## config.mk

```make
export PLATFORM = asap7
export DESIGN_NAME = type_switch_sched
export DESIGN_NICKNAME = d
export VERILOG_FILES = /design/src/rtl/type_switch_sched.sv
export SDC_FILE = /design/constraint.sdc
export NUM_CORES = 1
export LEC_CHECK = 0
export BUFFER_PORTS_ARGS = -buffer_cell BUFx3_ASAP7_75t_R
export CORE_ASPECT_RATIO = 1.1
export CORE_MARGIN = 0.5
export CORE_UTILIZATION = 35
export CORNER = TC
export CTS_CLUSTER_DIAMETER = 40
export DETAILED_ROUTE_END_ITERATION = 7
export PLACE_DENSITY = 0.63
export SKIP_LAST_GASP = 1
export SLEW_MARGIN = 20
export SYNTH_ARGS = -nofsm -noshare
export SYNTH_HDL_FRONTEND = slang
export SYNTH_SLANG_ARGS = --single-unit
```

## constraint.sdc

```tcl
# times in ps, capacitances in fF
create_clock -name clk -period 330 [get_ports clk]
set_input_delay 66 -clock clk [delete_from_list [all_inputs] [get_ports clk]]
set_output_delay 66 -clock clk [all_outputs]
set_load 0.5 [all_outputs]
```

## src/rtl/type_switch_sched.sv

```systemverilog
// type_switch_sched: grant, credit and sw_set/out_valid control for the two-port type switch.
// Define TSW_SCHED_PERF_CNT_EN to add the conflict_cnt performance counter output.
module type_switch_sched #(
  parameter int CREDITS = 4,
  parameter int SW_LAT  = 3
) (
  input  logic        clk,
  input  logic        rst_n,
  input  logic [1:0]  in_valid,
  input  logic [1:0]  in_dest,
  output logic [1:0]  in_ready,
  output logic        sw_set,
  output logic [1:0]  out_valid,
  input  logic [1:0]  credit_ret,
  input  logic        flush_req,
  output logic        flush_done,
  output logic        busy
`ifdef TSW_SCHED_PERF_CNT_EN
  ,
  output logic [31:0] conflict_cnt
`endif
);
  localparam int CW = $clog2(CREDITS + 1);
  typedef enum logic [1:0] {RUN, DRAIN, DONE} state_t;
  state_t                   state_q, state_d;
  logic [1:0][CW-1:0]       cred_q, cred_d;
  logic [SW_LAT-1:0][1:0]   vpipe_q;
  logic                     rr_q, sw_set_q, run, same, conflict;
  logic [1:0]               elig, grant, hit;
  assign run      = state_q == RUN;
  assign same     = in_dest[0] == in_dest[1];
  assign elig[0]  = run & in_valid[0] & (cred_q[in_dest[0]] != '0);
  assign elig[1]  = run & in_valid[1] & (cred_q[in_dest[1]] != '0);
  assign conflict = (&elig) & same;
  // On a same-destination conflict only the stream rr points at wins.
  assign grant    = conflict ? (rr_q ? 2'b10 : 2'b01) : elig;
  assign hit[0]   = (grant[0] & ~in_dest[0]) | (grant[1] & ~in_dest[1]);
  assign hit[1]   = (grant[0] & in_dest[0]) | (grant[1] & in_dest[1]);
  assign in_ready   = grant;
  assign sw_set     = sw_set_q;
  assign out_valid  = vpipe_q[SW_LAT-1];
  assign flush_done = state_q == DONE;
  assign busy       = (|vpipe_q) | ~run;
  always_comb begin
    for (int j = 0; j < 2; j++)
      cred_d[j] = (hit[j] && !credit_ret[j]) ? cred_q[j] - CW'(1) :
                  (credit_ret[j] && !hit[j] && cred_q[j] != CW'(CREDITS)) ? cred_q[j] + CW'(1) : cred_q[j];
    state_d = run ? (flush_req ? DRAIN : RUN) :
              (state_q == DRAIN) ? ((vpipe_q == '0) ? DONE : DRAIN) : RUN;
  end
  always_ff @(posedge clk or negedge rst_n) begin
    if (!rst_n) begin
      state_q  <= RUN;
      cred_q   <= {2{CW'(CREDITS)}};
      vpipe_q  <= '0;
      rr_q     <= 1'b0;
      sw_set_q <= 1'b0;
    end else begin
      state_q  <= state_d;
      cred_q   <= cred_d;
      vpipe_q  <= {vpipe_q[SW_LAT-2:0], hit};
      rr_q     <= conflict ? ~rr_q : rr_q;
      sw_set_q <= (|grant) ? ((grant[0] & in_dest[0]) | (grant[1] & ~in_dest[1])) : sw_set_q;
    end
  end
`ifdef TSW_SCHED_PERF_CNT_EN
  logic [31:0] conflict_cnt_q;
  assign conflict_cnt = conflict_cnt_q;
  always_ff @(posedge clk or negedge rst_n) begin
    if (!rst_n) conflict_cnt_q <= '0;
    else conflict_cnt_q <= conflict_cnt_q + 32'(run & (&in_valid) & same);
  end
`endif
endmodule

```

After elaboration in Yosys (flattened, before gate mapping)
Index checks and enable logic that the tools add are counted.
Cells by class
  $add $sub $neg: 4
  equal/unequal tests: 5
  $lt $le $gt $ge: 2
  multiplexer cells: 14
  bitwise operators: 17
  reduce and logical (&&, ||, !) cells: 19
Operators with widths (number)
  $mux 3: 8
  $mux 2: 5
  $and 1x1->1: 9
  $add 3x1->3 const B: 2
  $logic_and 1x1->1: 6
  $logic_not 6->1: 1
  $ne 3x3->1 const B: 2
  $reduce_bool 3->1: 2
  $reduce_or 6->1: 1
  $sub 3x1->3 const B: 2
  $logic_not 1->1: 4
  $lt 1x2->1 const B: 2
  $not 1->1: 4
  $or 1x1->1: 4
  $reduce_bool 2->1: 2
  $eq 2x1->1 const B: 1
  $eq 2x2->1 const B: 1
  $logic_not 2->1: 1
  $reduce_and 2->1: 1
  $reduce_or 2->1: 1
  $eq 1x1->1: 1
  $mux 1: 1
Storage, ports and cells
  bits in registers: 16
  input bits: 9
  logic and storage cells: 69

Depth between registers and ports, before layout
Gate-level depths: netlist (run 1).
  depth after elaboration: 14
  mapped depth: 7
  depth with buffers taken out: 6

Worst setup path before layout (run 1)
No wires, ideal clock.
  path type: register -> output
  from: reg cred_q[3] (netlist name)
  to: out in_ready[1]
  data required time: 264.0 ps
  arrival: 203.6 ps
  setup slack: 60.4 ps
  stages on the path, launching flop included: 7
  cells stage by stage: DFFASRHQNx1 -> AND3x2 -> NAND2x1 -> OA211x2 -> BUFx6f -> AND3x1 -> NOR2x1
Between the ends
  longest elaborated chain between the ends: 7
  elaborated cells between the ends (all ways): 11
  those cells by class: mux (5); bitwise (3); reduce/logical (3)
Ends and longest elaborated chain
  from (decl): line 26  | logic [1:0][CW-1:0] cred_q, cred_d;
  from (signal assigned): line 54  | cred_q <= {2{CW'(CREDITS)}};
  from (signal assigned): line 60  | cred_q <= cred_d;
  $mux 3 (on tied branches) (2 in a row): line 32, 33
  $reduce_bool 3->1 (on tied branches): line 32, 33
  $and 1x1->1 (on tied branches): line 32, 33
  $reduce_and 2->1: line 34  | assign conflict = (&elig) & same;
  $and 1x1->1: line 34
  $mux 2 (*): line 36  | assign grant = conflict ? (rr_q ? 2'b10 : 2'b01) : elig;
  to (decl): line 11  | output logic [1:0] in_ready,
Every way passes the cells marked *; elsewhere a longest branch is shown, timed or not. The select of a mux whose other input is x is not followed.

Final worst setup path (run 1)
  from: reg cred_q[0] (netlist name)
  to: out in_ready[1]
The elaborated chain is that of the path after synthesis.

==> impl_metrics.yaml, run 1 <==
job:
  max_cap_violations: 0
grt:
  grt_start_max_net_pins: 17
  grt_overflow: 0
  grt_pass1_wl_um: 371
  grt_pass1_vias: 928
  grtUsageTotal_pct: 5.55
power:
  pwr-share-comb_pct: 52.5
  p_switching_mw: 0.117
  power.leakage_nw: 11.7
  ir_drop_mv: 2.50
  seqPwrFrac_pct: 35.8
  internal_power_mw: 0.206
  power_density_mw_per_mm2: 18000
  pwr-share-clk_pct: 11.7
  sw_frac_of_total_pct: 36.2
logic_synthesis:
  yosys.area.top_type: "DFFASRHQNx1"
  synth_cell_type_count: 26
  yosys-top-cells-count: "DFFASRHQNx1 (16), INVx1 (15), OR3x1 (8)"
  synth_area_um2: 14.0
  synth_ff_type: "DFFASRHQNx1"
  synth_most_common_cell: "DFFASRHQNx1"
  synth_xor_area_share_pct: 9.20
  synth_compound_area_share_pct: 12.3
  yosys_register_bits: 16
  synthTopCellsByArea: "DFFASRHQNx1 (43%), XNOR2x2 (8.0%), OR3x1 (5.0%), INVx1 (4.7%), AND3x1 (4.4%)"
  syn_inst: 97
  yosys_warnings: 1
  syn_avg_cell_area_um2: 0.144
  synth-async-reset-ratio_pct: 100
  synth_simple_gate_area_share_pct: 26.6
  synth_comb_area_leader: "simple AND/OR/NAND/NOR gates"
  ys_seq_area_share_pct: 43.5
  synth.top_cell.area_share_pct: 43.5
  synthAdderAreaFrac_pct: 0
drt:
  top_layer: "M5"
  wl_per_cell_um: 1.23
  wl_m4_um: 10
  dr_wl_m3_um: 125
  wl_m2_um: 81
  viasPerCell: 5.26
  drtIter0Drc: 15
  totalWireLength_um: 225
  drtPass1Iterations: 3
  ant_nets: 0
  drc: 0
  routed-via-count: 962
cts:
  clock-sinks: 16
  insertion_delay_ps: 44
  clkSlewWorstSetupHoldPaths_ps: 28
  h-tree-depth: 1
  cts_buffers: 3
  ctsRootBufferMaster: "BUFx2"
  clockBufferDepth: 2
  tritoncts: "built"
place:
  dp_hpwl_um: 174
  gp_congestion: 0.488
  pre_cts_slack_ps: 45.9
  port_buffers: 15
  placed_area_um2: 17.0
status:
  outcome: "complete, no violations"
worst_setup_path:
  arrival_ps: 260
  r2r_cells: 6
  worstSetupPathType: "reg2out"
  rr_startpoint: "cred_q[1]"
  r2r_end: "cred_q[0]"
  startpoint_type: "flip-flop"
  critPathMaxFanout: 6
  required_ps: 264
  r2r_setup_slack_ps: 55
  crit_path_end_kind: "primary output"
final_layout:
  post-route-util_pct: 46.8
  antenna_cells: 0
  multi_input_area_um2: 6.72
  drive_above_1_share_pct: 34.8
  fill_cells: 209
  fin_nets: 145
  syn_to_final_growth_pct: 29.0
  stdcell_area_um2: 18.0
  seq_area_um2: 6.07
floorplan:
  ioPinCount: 16
  dieArea_um2: 53.5
  die-height_um: 7.62
  fp.coreArea_um2: 38.5
  start_util_pct: 36.3
  fp.dieW_um: 7.02
  rows: 24
min_path:
  hold_class: "in2async"
sta:
  min_period_ps: 326
  layout_setup_ws_ps: 4.16
  fmax_mhz: 3070
  rsz0062_at_grt: "yes"
  period_share_pct: 98.7
  worstMarginPinSlew_ps: 56.6
  holdWs_ps: 15.4
  setup-violations-final: 0
  final_max_slew_viol_count: 0
  relSlewSlack_pct: 82.3
  clock_skew_ps: 3.14
  finalHoldViolations: 0
cell usage in the layout (no fill, tap or decap), types with 3 or more instances in the layout:
cell         count
AO21x1           3
BUFx2            3
OA211x2          5
NAND2x1          6
BUFx3           23
NAND3x1          3
TIEHIx1         16
AND3x1           7
OR3x1            8
INVx1           15
NOR2x1           4
XNOR2x2          7
DFFASRHQNx1     16
metal layers:
layer | track usage [%] | up-vias
M4 | 0.859 | 11
M5 | 2.99 | 0
M6 | 0 | 0
M2 | 10.5 | 528
M7 | 0 | -
M1 | - | 379
M3 | 12.4 | 44
cells by family after synthesis:
family,count (synthesis)
simple gates,37
buf+inv,20
flops,16
compound gates,15
xor+xnor,8
other cells,1
power groups by stage:
stage / registers [mW] / logic, mW / clock network, mW
5_1_grt: 0.118 / 0.177 / 0.0398
3_5_place_dp: 0.123 / 0.147 / 0
6_report: 0.116 / 0.170 / 0.0377
3_3_place_gp: 0.122 / 0.145 / 0
2_1_floorplan: 0.119 / 0.125 / 0
4_1_cts: 0.117 / 0.156 / 0.0388
flip-flops by register name (all words and copies together), names as in the netlist:
signal,cells
vpipe_q,4
cred_q,6
rr_q,1
state_q,2
out_valid,2
sw_set,1
critical path: stages (launching register included):
cell and delay [ps]:
DFFASRHQNx1 82, NAND3x1 31, OA211x2 42, AND3x1 30, NOR2x1 11, BUFx3 18
cell type report:
type                            count  area share, %
Tap cell                           48           7.77
Timing Repair Buffer               23           11.2
Tie cell                           16           3.89
Multi-Input combinational cell     60           37.3
Clock buffer                        4           2.19
Inverter                           16           3.97
Sequential cell                    16           33.7
worst max-delay path by stage:
stage	start	to
global route	cred_q[0]	in_ready[1]
floorplan	cred_q[3]	in_ready[1]
finish	cred_q[0]	in_ready[1]
detailed placement	cred_q[1]	in_ready[1]
global placement	cred_q[1]	in_ready[1]
CTS	cred_q[0]	in_ready[1]
what timing repair did:
action,CTS,global route
pin swaps,0,1
endpoints found under the setup margin,2,2
hold buffers,0,0
resized for setup,0,0
setup buffers,2,5
through the flow:
step           cells  TNS [ps]  total power, mW
5_1_grt          183     -3.13            0.334
3_3_place_gp     172         0            0.267
6_report         183         0            0.323
3_5_place_dp     172         0            0.270
4_1_cts          178    -0.106            0.312
2_1_floorplan    112         0            0.244
Power figures use the tool's default switching activity.
==> inputs of run 2 (changes only) <==
- SETUP_SLACK_MARGIN: unset -> 20.0
==> impl_metrics.yaml, run 2 (same netlist as run 1, synthesis figures left out) <==
power:
  power.leakage_nw: 12.2
  ir_drop_mv: 2.58
  pwr-share-clk_pct: 11.3
  p_switching_mw: 0.118
  power_mw: 0.332
  pwr-share-comb_pct: 55.4
  seqPwrFrac_pct: 33.3
  internal_power_mw: 0.214
  power_density_mw_per_mm2: 18100
  sw_frac_of_total_pct: 35.6
sta:
  relSlewSlack_pct: 82.5
  setup-violations-final: 0
  fmax_mhz: 3210
  rsz0062_at_grt: "yes"
  min_period_ps: 312
  clock_skew_ps: 3.11
  period_share_pct: 94.5
  setup_tns_ps: 0
  finalHoldViolations: 0
  layout_setup_ws_ps: 18.1
  final_max_slew_viol_count: 0
  worstMarginPinSlew_ps: 56.1
final_layout:
  final_cell_mix: "BUFx3 (27), DFFASRHQNx1 (16), TIEHIx1 (16), INVx1 (15), OR3x1 (8)"
  fill_cells: 206
  multi_input_area_um2: 6.72
  syn_to_final_growth_pct: 31.6
  antenna_cells: 0
  drive_above_1_share_pct: 36.7
  top_regs: "cred_q: 6 flops, vpipe_q: 4 flops"
  seq_area_um2: 6.07
  largest_register_ffs: 6
  final_common_cell: "BUFx3"
  largest_register: "cred_q"
  fin_nets: 149
worst_setup_path:
  critPathMaxFanout: 4
  r2r_end: "cred_q[0]"
  rr_startpoint: "cred_q[1]"
  critPathLaunch: "cred_q[3]"
  required_ps: 264
  r2r_setup_slack_ps: 56
  arrival_ps: 246
  crit_path_end: "in_ready[1]"
  worstSetupPathType: "reg2out"
  startpoint_type: "flip-flop"
  r2r_cells: 6
  crit_path_end_kind: "primary output"
cts:
  cts_resized: 0
  ctsRootBufferMaster: "BUFx2"
  tritoncts: "built"
  insertion_delay_ps: 44
  clockBufferDepth: 2
  clkSlewWorstSetupHoldPaths_ps: 28
  clock-sinks: 16
  h-tree-depth: 1
  cts_buffers: 3
grt:
  grt_start_max_net_pins: 17
  grt_pass1_vias: 979
  grt_pass1_wl_um: 387
  grtUsageTotal_pct: 5.76
  grt_overflow: 0
drt:
  drtIter0Drc: 15
  totalWireLength_um: 228
  dr_wl_m3_um: 123
  wl_m4_um: 10
  drtPass1Iterations: 4
  viasPerCell: 5.22
  routed-via-count: 977
  wl_per_cell_um: 1.22
  top_layer: "M5"
  ant_nets: 0
  wl_m2_um: 85
  drc: 0
place:
  gp_congestion: 0.488
  pre_cts_slack_ps: 45.9
  dp_hpwl_um: 174
  port_buffers: 15
floorplan:
  fp.coreArea_um2: 38.5
  start_util_pct: 36.3
  rows: 24
  dieArea_um2: 53.5
  ioPinCount: 16
  fp.dieW_um: 7.02
  die-height_um: 7.62
job:
  max_cap_violations: 0
min_path:
  hold_class: "in2async"
status:
  outcome: "complete, no violations"
## run 2: changes by cell type in the layout (fill, tap and decap cells not counted), sizes merged
cell,delta
BUF,+4
## run 2: cell type report
class	instances	share of cell area (%)
clock buffer	4	2.14
inverter	16	3.89
multi-input combinational	60	36.6
sequential	16	33.0
tap	48	7.63
tie	16	3.81
timing repair buffer	27	12.9
## run 2: critical path, cell delays in order, from the launching register on
cell and delay (ps):
DFFASRHQNx1 65, AND3x2 35, NAND2x1 9, OA211x2 41
AND3x1 23, NOR2x1 11, BUFx3 17
## run 2: how the worst min path moves through the flow
stage | startpoint | to | cells after the start
after detailed placement | vpipe_q[2] | out_valid[0] | 1
after global routing | rst_n | out_valid[1] | 1
after global placement | vpipe_q[2] | out_valid[0] | 1
after CTS | rst_n | rr_q | 1
after floorplan | rst_n | cred_q[2] | 0
final | rst_n | rr_q | 1
## run 2: metal layers
layer | vias up | global-route usage (%)
M1 | 387 | -
M2 | 536 | 11.1
M3 | 43 | 12.9
M4 | 11 | 0.859
M5 | 0 | 2.99
M6 | 0 | 0
M7 | - | 0
## run 2: per-stage QoR
| stage | instances | cell area, µm² | hold WS (ps) | util [%] |
|---|---|---|---|---|
| 2_1_floorplan | 112 | 14.6 | 39.3 | - |
| 3_3_place_gp | 172 | 17.0 | 51.1 | 44.2 |
| 3_5_place_dp | 172 | 17.0 | 52.0 | 44.2 |
| 4_1_cts | 187 | 18.4 | 15.5 | 47.7 |
| 5_1_grt | 187 | 18.4 | 14.9 | 47.7 |
| 6_report | 187 | 18.4 | 16.2 | 47.7 |
## run 2: repair_timing
action / 4_1_cts / 5_1_grt
pin swaps: 1 / 0
hold buffers: 0 / 0
hold endpoints to repair: 0 / 0
cloned: 0 / 0
endpoints found under the setup margin: 2 / 2
setup buffers: 11 / 0
## run 2: power by group through the flow
stage	Sequential (mW)	Clock (mW)	Combinational, mW
after global routing	0.112	0.0399	0.192
after global placement	0.122	0	0.145
after CTS	0.111	0.0388	0.185
final	0.110	0.0375	0.184
after floorplan	0.119	0	0.125
after detailed placement	0.123	0	0.147
